$ cat src/rtl/mem_arbiter_if.sv
// Bus bundle between the two cache controllers, the arbiter and main memory.
// The slave modport is the arbiter's view; master is the requester/memory side.
interface mem_arbiter_if #(
  parameter int ADDR_W = 16,
  parameter int DATA_W = 16
);
  logic              req0, req1;
  logic              rd0, rd1;
  logic              wr0, wr1;
  logic [ADDR_W-1:0] addr0, addr1;
  logic [DATA_W-1:0] din0, din1;
  logic              gnt0, gnt1;
  logic              stall0, stall1;
  logic              err0, err1;
  logic [DATA_W-1:0] dout;
  logic [ADDR_W-1:0] mem_addr;
  logic [DATA_W-1:0] mem_din;
  logic              mem_rd, mem_wr;
  logic [DATA_W-1:0] mem_dout;
  logic              mem_stall, mem_err;

  modport slave (
    input  req0, req1, rd0, rd1, wr0, wr1, addr0, addr1, din0, din1,
    input  mem_dout, mem_stall, mem_err,
    output gnt0, gnt1, stall0, stall1, err0, err1, dout,
    output mem_addr, mem_din, mem_rd, mem_wr
  );

  modport master (
    output req0, req1, rd0, rd1, wr0, wr1, addr0, addr1, din0, din1,
    output mem_dout, mem_stall, mem_err,
    input  gnt0, gnt1, stall0, stall1, err0, err1, dout,
    input  mem_addr, mem_din, mem_rd, mem_wr
  );
endinterface

$ cat src/rtl/mem_arbiter.sv
// Two-port burst arbiter in front of main memory (port 0 = I-cache, port 1 = D-cache).
// Ownership is held for a whole burst plus a drain window covering memory read latency.
module mem_arbiter #(
  parameter int DRAIN_CYCLES = 2,
  parameter int ADDR_W       = 16,
  parameter int DATA_W       = 16
) (
  input  logic         clk,
  input  logic         rst,
  mem_arbiter_if.slave bus
);

  localparam int CNT_W = (DRAIN_CYCLES > 1) ? $clog2(DRAIN_CYCLES) : 1;
  localparam logic [CNT_W-1:0] DRAIN_LOAD = CNT_W'(DRAIN_CYCLES - 1);

  typedef enum logic [1:0] {
    IDLE  = 2'd0,
    OWN0  = 2'd1,
    OWN1  = 2'd2,
    DRAIN = 2'd3
  } state_t;

  state_t            state_q, state_d;
  logic              owner_q, owner_d;
  logic              last_q, last_d;
  logic [CNT_W-1:0]  drain_cnt_q, drain_cnt_d;
  logic [1:0]        gnt_q, gnt_d;

  logic [1:0]        req, rd, wr;
  logic [1:0]        owned, driving, stall, err;
  logic [ADDR_W-1:0] addr [2];
  logic [DATA_W-1:0] din  [2];

  logic [ADDR_W-1:0] mem_addr_c;
  logic [DATA_W-1:0] mem_din_c;
  logic              mem_rd_c, mem_wr_c;

  assign req     = {bus.req1, bus.req0};
  assign rd      = {bus.rd1, bus.rd0};
  assign wr      = {bus.wr1, bus.wr0};
  assign addr[0] = bus.addr0;
  assign addr[1] = bus.addr1;
  assign din[0]  = bus.din0;
  assign din[1]  = bus.din1;

  // owned covers OWN and DRAIN; driving is the subset where commands reach memory.
  for (genvar gi = 0; gi < 2; gi++) begin : g_port
    assign owned[gi]   = (state_q != IDLE) && (owner_q == 1'(gi));
    assign driving[gi] = owned[gi] && (state_q != DRAIN);
    assign stall[gi]   = owned[gi] ? bus.mem_stall : 1'b1;
    assign err[gi]     = owned[gi] && (bus.mem_err || (driving[gi] && rd[gi] && wr[gi]));
  end

  always_comb begin
    state_d     = state_q;
    owner_d     = owner_q;
    last_d      = last_q;
    drain_cnt_d = drain_cnt_q;
    case (state_q)
      IDLE: begin
        // On a tie the port that did not win last time is served.
        if (req[0] && (!req[1] || last_q)) begin
          state_d = OWN0;
          owner_d = 1'b0;
          last_d  = 1'b0;
        end else if (req[1]) begin
          state_d = OWN1;
          owner_d = 1'b1;
          last_d  = 1'b1;
        end
      end
      OWN0, OWN1: begin
        if (!req[owner_q] && !bus.mem_stall) begin
          state_d     = DRAIN;
          drain_cnt_d = DRAIN_LOAD;
        end
      end
      DRAIN: begin
        // A stalled memory stretches the read latency, so the window pauses too.
        if (!bus.mem_stall) begin
          if (drain_cnt_q != '0) begin
            drain_cnt_d = drain_cnt_q - 1'b1;
          end else if (req[~owner_q]) begin
            state_d = owner_q ? OWN0 : OWN1;
            owner_d = ~owner_q;
            last_d  = ~owner_q;
          end else if (req[owner_q]) begin
            state_d = owner_q ? OWN1 : OWN0;
          end else begin
            state_d = IDLE;
          end
        end
      end
      default: state_d = IDLE;
    endcase

    gnt_d[0] = (state_d == OWN0) || ((state_d == DRAIN) && !owner_d);
    gnt_d[1] = (state_d == OWN1) || ((state_d == DRAIN) && owner_d);
  end

  always_ff @(posedge clk) begin
    if (rst) begin
      state_q     <= IDLE;
      owner_q     <= 1'b0;
      last_q      <= 1'b1;
      drain_cnt_q <= '0;
      gnt_q       <= 2'b00;
    end else begin
      state_q     <= state_d;
      owner_q     <= owner_d;
      last_q      <= last_d;
      drain_cnt_q <= drain_cnt_d;
      gnt_q       <= gnt_d;
    end
  end

  always_comb begin
    mem_addr_c = '0;
    mem_din_c  = '0;
    mem_rd_c   = 1'b0;
    mem_wr_c   = 1'b0;
    if (driving[0]) begin
      mem_addr_c = addr[0];
      mem_din_c  = din[0];
      mem_rd_c   = rd[0];
      mem_wr_c   = wr[0];
    end else if (driving[1]) begin
      mem_addr_c = addr[1];
      mem_din_c  = din[1];
      mem_rd_c   = rd[1];
      mem_wr_c   = wr[1];
    end
  end

  assign bus.mem_addr = mem_addr_c;
  assign bus.mem_din  = mem_din_c;
  assign bus.mem_rd   = mem_rd_c;
  assign bus.mem_wr   = mem_wr_c;
  assign bus.gnt0     = gnt_q[0];
  assign bus.gnt1     = gnt_q[1];
  assign bus.stall0   = stall[0];
  assign bus.stall1   = stall[1];
  assign bus.err0     = err[0];
  assign bus.err1     = err[1];
  assign bus.dout     = bus.mem_dout;

endmodule

$ cat src/flat_wrapper.sv
// flat-port wrapper written by rule: the top's interface ports become plain ports
module mem_arbiter_flat 
#(
  parameter int DRAIN_CYCLES = 2,
  parameter int ADDR_W       = 16,
  parameter int DATA_W       = 16
)
  (clk, rst, bus_req0, bus_req1, bus_rd0, bus_rd1, bus_wr0, bus_wr1, bus_addr0, bus_addr1, bus_din0, bus_din1, bus_mem_dout, bus_mem_stall, bus_mem_err, bus_gnt0, bus_gnt1, bus_stall0, bus_stall1, bus_err0, bus_err1, bus_dout, bus_mem_addr, bus_mem_din, bus_mem_rd, bus_mem_wr);
  mem_arbiter_if #(.ADDR_W(ADDR_W), .DATA_W(DATA_W)) bus_i ();
  input  logic clk;
  input  logic rst;
  input wire logic [$bits(bus_i.req0)-1:0] bus_req0;
  input wire logic [$bits(bus_i.req1)-1:0] bus_req1;
  input wire logic [$bits(bus_i.rd0)-1:0] bus_rd0;
  input wire logic [$bits(bus_i.rd1)-1:0] bus_rd1;
  input wire logic [$bits(bus_i.wr0)-1:0] bus_wr0;
  input wire logic [$bits(bus_i.wr1)-1:0] bus_wr1;
  input wire logic [$bits(bus_i.addr0)-1:0] bus_addr0;
  input wire logic [$bits(bus_i.addr1)-1:0] bus_addr1;
  input wire logic [$bits(bus_i.din0)-1:0] bus_din0;
  input wire logic [$bits(bus_i.din1)-1:0] bus_din1;
  input wire logic [$bits(bus_i.mem_dout)-1:0] bus_mem_dout;
  input wire logic [$bits(bus_i.mem_stall)-1:0] bus_mem_stall;
  input wire logic [$bits(bus_i.mem_err)-1:0] bus_mem_err;
  output wire logic [$bits(bus_i.gnt0)-1:0] bus_gnt0;
  output wire logic [$bits(bus_i.gnt1)-1:0] bus_gnt1;
  output wire logic [$bits(bus_i.stall0)-1:0] bus_stall0;
  output wire logic [$bits(bus_i.stall1)-1:0] bus_stall1;
  output wire logic [$bits(bus_i.err0)-1:0] bus_err0;
  output wire logic [$bits(bus_i.err1)-1:0] bus_err1;
  output wire logic [$bits(bus_i.dout)-1:0] bus_dout;
  output wire logic [$bits(bus_i.mem_addr)-1:0] bus_mem_addr;
  output wire logic [$bits(bus_i.mem_din)-1:0] bus_mem_din;
  output wire logic [$bits(bus_i.mem_rd)-1:0] bus_mem_rd;
  output wire logic [$bits(bus_i.mem_wr)-1:0] bus_mem_wr;
  assign bus_i.req0 = bus_req0;
  assign bus_i.req1 = bus_req1;
  assign bus_i.rd0 = bus_rd0;
  assign bus_i.rd1 = bus_rd1;
  assign bus_i.wr0 = bus_wr0;
  assign bus_i.wr1 = bus_wr1;
  assign bus_i.addr0 = bus_addr0;
  assign bus_i.addr1 = bus_addr1;
  assign bus_i.din0 = bus_din0;
  assign bus_i.din1 = bus_din1;
  assign bus_i.mem_dout = bus_mem_dout;
  assign bus_i.mem_stall = bus_mem_stall;
  assign bus_i.mem_err = bus_mem_err;
  assign bus_gnt0 = bus_i.gnt0;
  assign bus_gnt1 = bus_i.gnt1;
  assign bus_stall0 = bus_i.stall0;
  assign bus_stall1 = bus_i.stall1;
  assign bus_err0 = bus_i.err0;
  assign bus_err1 = bus_i.err1;
  assign bus_dout = bus_i.dout;
  assign bus_mem_addr = bus_i.mem_addr;
  assign bus_mem_din = bus_i.mem_din;
  assign bus_mem_rd = bus_i.mem_rd;
  assign bus_mem_wr = bus_i.mem_wr;
  mem_arbiter #(.DRAIN_CYCLES(DRAIN_CYCLES), .ADDR_W(ADDR_W), .DATA_W(DATA_W)) u_core (.clk(clk), .rst(rst), .bus(bus_i));
endmodule
$ cat config.mk
export PLATFORM = asap7
export DESIGN_NAME = mem_arbiter_flat
export DESIGN_NICKNAME = d
export VERILOG_FILES = /design/src/rtl/mem_arbiter_if.sv /design/src/rtl/mem_arbiter.sv /design/src/flat_wrapper.sv
export SDC_FILE = /design/constraint.sdc
export NUM_CORES = 1
export LEC_CHECK = 0
export BUFFER_PORTS_ARGS = -buffer_cell BUFx2_ASAP7_75t_R
export CAP_MARGIN = 25
export CORE_UTILIZATION = 34
export CORNER = BC
export DETAILED_ROUTE_END_ITERATION = 8
export PLACE_DENSITY = 0.8
export SLEW_MARGIN = 0
export SYNTH_ARGS = -nofsm -noshare
export SYNTH_HDL_FRONTEND = slang
export SYNTH_SLANG_ARGS = --single-unit
$ cat constraint.sdc
# times in ps, capacitances in fF
create_clock -name clk -period 204 [get_ports clk]
set_input_delay 10.2 -clock clk [delete_from_list [all_inputs] [get_ports clk]]
set_output_delay 10.2 -clock clk [all_outputs]
set_load 2 [all_outputs]
==> results_dict.tcl, run 1 <==
set metrics [dict create \
    skew_ps 1.65 \
    cts_made_buffers 3 \
    synth.top_cells.by_area "AO22x1 32%, DFFHQNx1 15%, BUFx2 11%" \
    synth_largest_area_cell "AO22x1" \
    initial_core_util_pct 35.6 \
    report.final.slew_viol_count 0 \
    mappedNetlistArea_sq_um 14.1 \
    ant_nets 0 \
    synth.lib_cells_used.distinct 27 \
    grt_first_pass_wirelength_um 738 \
    dr.pass1.iters 3 \
    core_area_sq_um 39.6 \
    design.die.area_sq_um 71.1 \
    power_leakage_nw 13.0 \
    first_global_vias 1523 \
    yosys.cell_count.top_type "AO22x1" \
    dr_total_vias 1646 \
    crit_path_max_fanout 34 \
    cts.sinks 7 \
    rsz_0062_raised_after_global_routing "false" \
    cts.path.max_buffers 2 \
    synth_top_area_share_pct 31.7 \
    num_antenna_cells 0 \
    tightestPinTransition_ps 43.5 \
    synth.cells.most_frequent "34 x AO22x1, 22 x BUFx2, 7 x DFFHQNx1, 7 x INVx1" \
    timing_hold_violations_final 0 \
    grt_max_degree 35 \
    cts_tree "built" \
    worstPathRequired_ps 194 \
    die_x_um 8.43 \
    run_status "finished clean" \
    setup.worst_path.class "flip-flop to output pin" \
    m2Wirelength_um 165 \
    timing.hold.worst.class "primary input to flip-flop" \
    crit_family "flip-flops" \
    yosysWarnings 1 \
    setup_tns_final_ps 0 \
    grt.overflow.total 0 \
    critPathCaptureType "output pin" \
    achievable-frequency_mhz 5080 \
    cts_htree_levels 1 \
    worst_ir_drop_vdd_mv 5.40 \
    die_h_um 8.43 \
    remaining_drc_errors 0 \
    grt_util_all_layers_pct 8.30 \
    clk_transition_reported_paths_ps 12 \
    routedWlPerCell_um 1.94 \
    hold_slack_ps 4.68 \
    port_buffers 113 \
    avg_inst_size_synth_sq_um 0.113 \
    post_detailed_routing_wire_length_um 521 \
    layout.nets 314 \
    slew-limit-headroom_pct 86.4 \
    net_count_after_synthesis 214 \
    drv.max_cap_violation_count 0 \
    area_growth_syn_to_layout_pct 60.4 \
    crit_path_cell_trace "XNOR2x2, NOR2x1, BUFx3, AO22x1, BUFx2" \
    insertion_delay_ps 28 \
    synthArstFlopShare_pct 0 \
    final_setup_vio_count 0 \
    arrival_worst_endpoint_ps 187 \
    cp_peak_stage_delay_ps 51 \
    routed-wl-m4_um 107 \
    synth_top_flop_cell "DFFHQNx1" \
    routabilityCongestion 0.573 \
    synth-seq-cells 7 \
    drt_iter0_drc 14 \
    num_rows 23 \
    vias_per_cell 6.12 \
    clk_root_buffer_cell "BUFx2" \
    pin_count 146 \
    startpoint_type "flip-flop" \
    timing.critical_path.buf_inv 2 \
    m3_wirelength_um 198 \
    synth_sequential_area_ratio_pct 14.5 \
    post-route-min-period_ps 197 \
    final.period_utilization_pct 96.5 \
    place.detailed.hpwl_um 434 \
    ratio_of_cells_with_drive_above_1_in_the_final_layout_pct 68.2 \
    crit_path_top_delay_cell "DFFHQNx2" \
    synthesis.instances 124 \
    power-per-cell-area_nw_per_um2 19300 \
]
[area by class of cell]
| class | count | area, sq um |
|---|---|---|
| inverters | 9 | 0.423 |
| clock buffers | 4 | 0.292 |
| flip-flops and latches | 7 | 2.08 |
| repair buffers | 120 | 8.86 |
| multi-input cells | 83 | 9.56 |
| fillers | 216 | 17.0 |
| well taps | 46 | 1.34 |
[cells by family after synthesis]
kind of cell	after synthesis	share of synthesized area, %
xor+xnor	1	1.14
simple gates	28	19.3
flops	7	14.5
buf+inv	34	17.5
compound gates	54	47.6
[through the flow]
step           util [%]  power [mW]  setup WS (ps)  cell area (sq um)  cells
2_1_floorplan         -       0.286           47.3               14.1    124
3_3_place_gp       55.3       0.383           23.1               21.9    261
3_5_place_dp       55.3       0.384           22.4               21.9    261
4_1_cts            56.6       0.434           1.63               22.4    267
5_1_grt            57.0       0.451           1.10               22.6    269
6_report           57.0       0.436           7.20               22.6    269
[layout by cell type, fill, tap and decap left out, drive strengths merged]
cell    Yosys  routed
AOI22       1       1
AND4        1       1
NAND2       4       4
AO221       1       1
INV         9       9
BUF        25     124
OR4         1       1
AOI21       1       1
OR2         4       4
OR3         4       4
AND2        4       4
DFFHQN      7       7
AOI211      1       1
XNOR2       1       1
OA211       6       6
AO21        6       6
NOR2        5       5
OA21        3       3
AO22       34      34
AND3        5       5
OAI21       1       1
[what timing repair did]
item	4_1_cts	5_1_grt
gates resized for setup	4	0
endpoints found under the setup margin	34	34
hold buffers	1	0
setup buffers	1	2
endpoints found under the hold margin	2	0
[where the power goes]
part           switching, mW  total (mW)  internal (mW)
logic                  0.146       0.313          0.166
clock network         0.0214      0.0472         0.0259
registers            0.00835      0.0761         0.0678
total                  0.176       0.436          0.260
[layer usage]
layer  up-vias  part of all wire [%]  GRT usage, %
M7           -                     0             0
M6           0                  0.19         0.468
M5           8                   9.0          4.85
M4          66                    21          5.10
M3         166                    38          14.2
M2         760                    32          16.9
M1         646                     -             -
[worst paths after layout]
check                     from         endpoint  slack (ps)  cells past startpoint
max          u_core.state_q[1]  bus_mem_addr[3]           7                      5
min                        rst  u_core.gnt_q[0]           5                      3
max reg2reg  u_core.state_q[1]    u_core.last_q          32                      6
min reg2reg      u_core.last_q    u_core.last_q          59                      2
[worst reg2reg max path, delay by kind of cell (launching register included)]
kind            cells  stage delay [ps]
compound gates      3               58
buf+inv             1               21
flops               1               51
simple gates        2               41
[registers in the layout, indices dropped and copies added (netlist names)]
name	cells
u_core.drain_cnt_q	1
u_core.owner_q	1
u_core.state_q	2
u_core.gnt_q	2
u_core.last_q	1
Note: power is estimated with default switching activity, not from simulation.
==> inputs of run 2 (changes only) <==
- ABC_AREA: unset -> 1
- CORE_UTILIZATION: 34 -> 37
- PLACE_DENSITY: 0.8 -> 0.81
==> results_dict.tcl, run 2 <==
set metrics [dict create \
    run_status "finished clean" \
    timing.hold.worst.class "primary input to flip-flop" \
    cts_htree_levels 1 \
    slew-limit-headroom_pct 87.8 \
    initial_core_util_pct 38.3 \
    synthesis.instances 155 \
    synth_sequential_area_ratio_pct 12.4 \
    synth_top_area_share_pct 23.3 \
    cts_made_buffers 3 \
    grt_first_pass_wirelength_um 832 \
    grt_util_all_layers_pct 8.51 \
    largestRegisters "u_core.gnt_q x2, u_core.state_q x2" \
    num_rows 24 \
    ant_nets 0 \
    area_growth_syn_to_layout_pct 50.8 \
    regToRegStartpoint "u_core.state_q[0]" \
    power-per-cell-area_nw_per_um2 18700 \
    vias_per_cell 6.52 \
    remaining_drc_errors 0 \
    tightestPinTransition_ps 38.9 \
    first_global_vias 1746 \
    achievable-frequency_mhz 4910 \
    finalCoreUtilization_pct 57.8 \
    num_antenna_cells 0 \
    cts.path.max_buffers 2 \
    insertion_delay_ps 28 \
    port_buffers 113 \
    synth-seq-cells 7 \
    place.detailed.hpwl_um 463 \
    die_h_um 8.68 \
    design.die.area_sq_um 75.3 \
    cts.sinks 7 \
    hold-path-endpoint "u_core.last_q" \
    synth_top_flop_cell "DFFHQNx1" \
    routed-wl-m4_um 76 \
    synth_largest_area_cell "AO32x1" \
    arrival_worst_endpoint_ps 194 \
    hold_slack_ps 6.98 \
    m2Wirelength_um 184 \
    final_setup_vio_count 0 \
    critPathCaptureType "output pin" \
    avg_inst_size_synth_sq_um 0.106 \
    drv.max_cap_violation_count 0 \
    cts_tree "built" \
    routedWlPerCell_um 1.81 \
    core_area_sq_um 43.0 \
    ratio_of_cells_with_drive_above_1_in_the_final_layout_pct 57.5 \
    worstRegToRegCells 10 \
    r2r_slack_ps 33 \
    min_path_cells 4 \
    report.final.slew_viol_count 0 \
    worst_ir_drop_vdd_mv 2.99 \
    setup.worst_path.class "flip-flop to output pin" \
    ff_latch_area_sq_um 2.07 \
    yosys.cell_count.top_type "AO32x1" \
    layout.nets 345 \
    net_count_after_synthesis 245 \
    startpoint_type "flip-flop" \
    m3_wirelength_um 213 \
    dr_total_vias 1970 \
    pre_cts_ws_ps 19.8 \
    clk_transition_reported_paths_ps 12 \
    synth.lib_cells_used.distinct 25 \
    timing_hold_violations_final 0 \
    grt_max_degree 36 \
    grt.overflow.total 0 \
    synth.top_cells.by_area "AO32x1 23%, DFFHQNx1 12%, NAND2x1 11%" \
    r2r-end "u_core.gnt_q[1]" \
    routabilityCongestion 0.603 \
    dr.pass1.iters 4 \
    drt_iter0_drc 11 \
    finalWorstSetupSlack_ps 0.175 \
    pin_count 146 \
    skew_ps 1.55 \
    power_leakage_nw 15.2 \
    most-common-layout-cells "118 x BUFx2, 33 x AO32x1, 21 x NAND2x1" \
    rsz_0062_raised_after_global_routing "true" \
    worstPathRequired_ps 194 \
    post-route-min-period_ps 204 \
    die_x_um 8.68 \
    synthArstFlopShare_pct 0 \
    mappedNetlistArea_sq_um 16.5 \
    multi_input_comb_area_sq_um 10.8 \
    final.period_utilization_pct 99.9 \
    post_detailed_routing_wire_length_um 546 \
    place.detailed.instances 293 \
    final.fill_count 259 \
    timing.hold.worst.start "rst" \
    synth.cells.most_frequent "33 x AO32x1, 22 x BUFx2, 21 x NAND2x1, 18 x INVx1, 11 x AOI21x1" \
    crit_path_max_fanout 35 \
    final_common_cell "BUFx2" \
    finish.cell_count_without_fillers 302 \
    yosysWarnings 1 \
    clk_root_buffer_cell "BUFx2" \
]
run 2: changes by cell type in the layout (fill, tap and decap cells not counted), moves of 4 or more:
cell	previous run	this run
INVx1	7	18
AO21x1	6	1
NAND2x1	4	21
BUFx3	5	9
AO32x1	0	33
AO22x1	34	0
AOI21x1	1	11
OAI21x1	1	6
OA211x2	6	0
run 2: cell type report:
class | instances | share of cell area, %
well taps | 48 | 5.63
repair buffers | 124 | 37.2
clock buffers | 4 | 1.17
inverters | 21 | 4.22
flip-flops and latches | 7 | 8.33
multi-input cells | 98 | 43.5
run 2: critical path, cell delays in order, from the launching register on:
cell	delay (ps)
DFFHQNx2	49
NOR2x2	15
INVx5	13
NAND2x2	12
INVx5	15
AND3x1	22
OA21x2	15
BUFx2	14
run 2: cells by family after synthesis:
family                 count (synthesis)  synth area share [%]
AO/OA/AOI/OAI                         57                  40.3
buffers and inverters                 50                  22.1
flip-flops                             7                  12.4
AND/OR/NAND/NOR                       41                  25.2
run 2: through the flow:
stage	instance area [sq um]	total power, mW	TNS [ps]
after floorplan	16.5	0.313	0
after global placement	24.0	0.408	0
after detailed placement	24.0	0.409	0
after CTS	24.7	0.461	0
after global routing	24.9	0.481	-2.01
final	24.9	0.464	0
run 2: worst max path at each step:
stage | start | to | slack (ps) | cells past startpoint
2_1_floorplan | u_core.state_q[0] | u_core.gnt_q[1] | 35 | 8
3_3_place_gp | u_core.state_q[1] | bus_err1 | 22 | 7
3_5_place_dp | u_core.state_q[1] | bus_err1 | 20 | 7
4_1_cts | u_core.state_q[0] | bus_err0 | 2 | 7
5_1_grt | u_core.state_q[0] | bus_err1 | -2 | 7
6_report | u_core.state_q[0] | bus_err1 | 0.2 | 7
run 2: what timing repair did:
action,CTS,global route
gates resized for setup,5,1
hold endpoints to repair,1,0
pin swaps,0,3
setup buffers,2,2
endpoints found under the setup margin,36,36
hold buffers,1,0
run 2: metal layers:
metal / vias up / GRT usage [%] / part of all wire, %
M6: 0 / 0.262 / 0
M4: 103 / 3.51 / 14
M3: 203 / 15.0 / 39
M1: 742 / - / -
M2: 916 / 17.9 / 34
M7: - / 0 / 0
M5: 6 / 5.49 / 13
run 2: power breakdown:
part,switching [mW],internal (mW)
clock,0.0203,0.0258
combinational,0.177,0.164
sequential,0.00841,0.0686
total,0.206,0.258
==> inputs of run 3 (changes only) <==
- CORE_UTILIZATION: 37 -> 24
- PLACE_DENSITY: 0.81 -> 0.57
==> results_dict.tcl, run 3 (synthesis results as in run 2) <==
set metrics [dict create \
    run_status "finished clean" \
    dr_total_vias 1923 \
    timing_hold_violations_final 0 \
    setup.worst_path.class "flip-flop to output pin" \
    vias_per_cell 6.12 \
    worst_ir_drop_vdd_mv 3.18 \
    crit_path_max_fanout 18 \
    ant_nets 0 \
    worstPathRequired_ps 194 \
    core_area_sq_um 66.9 \
    cts.path.max_buffers 2 \
    timing.hold.worst.class "primary input to flip-flop" \
    port_buffers 113 \
    finalCoreUtilization_pct 37.9 \
    post_detailed_routing_wire_length_um 549 \
    die_h_um 10.3 \
    final_setup_vio_count 0 \
    critPathCaptureType "output pin" \
    ratio_of_cells_with_drive_above_1_in_the_final_layout_pct 57.9 \
    clk_transition_reported_paths_ps 12 \
    timing.critical_path.buf_inv 3 \
    cp_peak_stage_delay_ps 53 \
    layout.nets 345 \
    final.period_utilization_pct 97.5 \
    initial_core_util_pct 24.6 \
    grt.overflow.total 0 \
    crit_family "flip-flops" \
    cts_made_buffers 3 \
    arrival_worst_endpoint_ps 189 \
    first_global_vias 1799 \
    drt_iter0_drc 81 \
    final_common_cell "BUFx2" \
    insertion_delay_ps 28 \
    largestRegisters "u_core.gnt_q x2, u_core.state_q x2" \
    skew_ps 1.23 \
    die_x_um 10.3 \
    design.die.area_sq_um 106 \
    clk_root_buffer_cell "BUFx2" \
    area_growth_syn_to_layout_pct 53.7 \
    startpoint_type "flip-flop" \
    cts_htree_levels 1 \
    cts_tree "built" \
    num_antenna_cells 0 \
    num_rows 30 \
    tightestPinTransition_ps 36.9 \
    path_common_cell "INVx5" \
    setup_tns_final_ps 0 \
    grt_first_pass_wirelength_um 858 \
    grt_util_all_layers_pct 6.05 \
    power-per-cell-area_nw_per_um2 18500 \
    remaining_drc_errors 0 \
    crit_path_cell_trace "NOR2x2, INVx5, NAND2x2, INVx5, AO32x1, BUFx2" \
    most-common-layout-cells "116 x BUFx2, 33 x AO32x1, 21 x NAND2x1" \
    pin_count 146 \
    cts.sinks 7 \
    dr.pass1.iters 3 \
    drv.max_cap_violation_count 0 \
    place.detailed.hpwl_um 456 \
    grt_max_degree 36 \
    power_leakage_nw 15.3 \
    rsz_0062_raised_after_global_routing "false" \
    final.fill_count 369 \
    crit_path_top_delay_cell "DFFHQNx2" \
    routedWlPerCell_um 1.75 \
    achievable-frequency_mhz 5030 \
    routabilityCongestion 0.502 \
    slew-limit-headroom_pct 88.5 \
    post-route-min-period_ps 199 \
    report.final.slew_viol_count 0 \
]
[run 3: final timing paths]
kind / startpoint / endpoint / slack, ps / depth (start not counted)
setup / recovery: u_core.state_q[0] / bus_mem_addr[15] / 5 / 6
hold / removal: rst / u_core.last_q / 7 / 4
setup reg to reg: u_core.owner_q / u_core.gnt_q[1] / 36 / 8
hold reg to reg: u_core.last_q / u_core.last_q / 55 / 3
[run 3: final cells by class]
type                       count  area, sq um  share of cell area [%]
multi-input combinational     98         10.9                    42.9
timing repair buffer         122         9.16                    36.1
sequential                     7         2.08                    8.23
tap                           60         1.75                    6.90
inverter                      21         1.05                    4.14
clock buffer                   4        0.292                    1.15
timing repair inverter         2        0.146                   0.575
[run 3: through the flow]
stage / total power [mW] / setup WS, ps / cells / hold WS [ps] / cell area (sq um)
after floorplan: 0.313 / 34.7 / 155 / 10.9 / 16.5
after global placement: 0.417 / 22.6 / 306 / 20.4 / 24.6
after detailed placement: 0.416 / 20.6 / 306 / 20.4 / 24.6
after CTS: 0.464 / 0.679 / 311 / 6.53 / 25.0
after global routing: 0.486 / 0.213 / 314 / 7.09 / 25.3
final: 0.468 / 5.08 / 314 / 6.88 / 25.3
[run 3: timing repair]
action	4_1_cts	5_1_grt
gates cloned	0	2
endpoints found under the setup margin	35	35
setup buffers	0	1
pin swaps	0	9
hold endpoints to repair	1	0
resized for setup	4	6
hold buffers	1	0
[run 3: worst min-delay path: cells and delay by family]
kind                   cells  cell delay [ps]
and+or+nand+nor            1                6
buffers and inverters      2               24
AOI/OAI and AO/OA          1                6
[run 3: power by group]
group	leakage (nW)	internal [mW]	switching, mW
Sequential	1.23	0.0690	0.0107
Combinational	13.9	0.165	0.176
Clock	0.174	0.0258	0.0204
[run 3: per-layer routing]
| layer | wire length (um) | GRT usage (%) | up-vias | share of wire, % |
|---|---|---|---|---|
| M1 | - | - | 742 | - |
| M2 | 214 | 13.9 | 934 | 39 |
| M3 | 215 | 10.0 | 167 | 39 |
| M4 | 72 | 2.88 | 78 | 13 |
| M5 | 46 | 3.00 | 2 | 8.4 |
| M6 | 0 | 0.0604 | 0 | 0 |
| M7 | 0 | 0 | - | 0 |
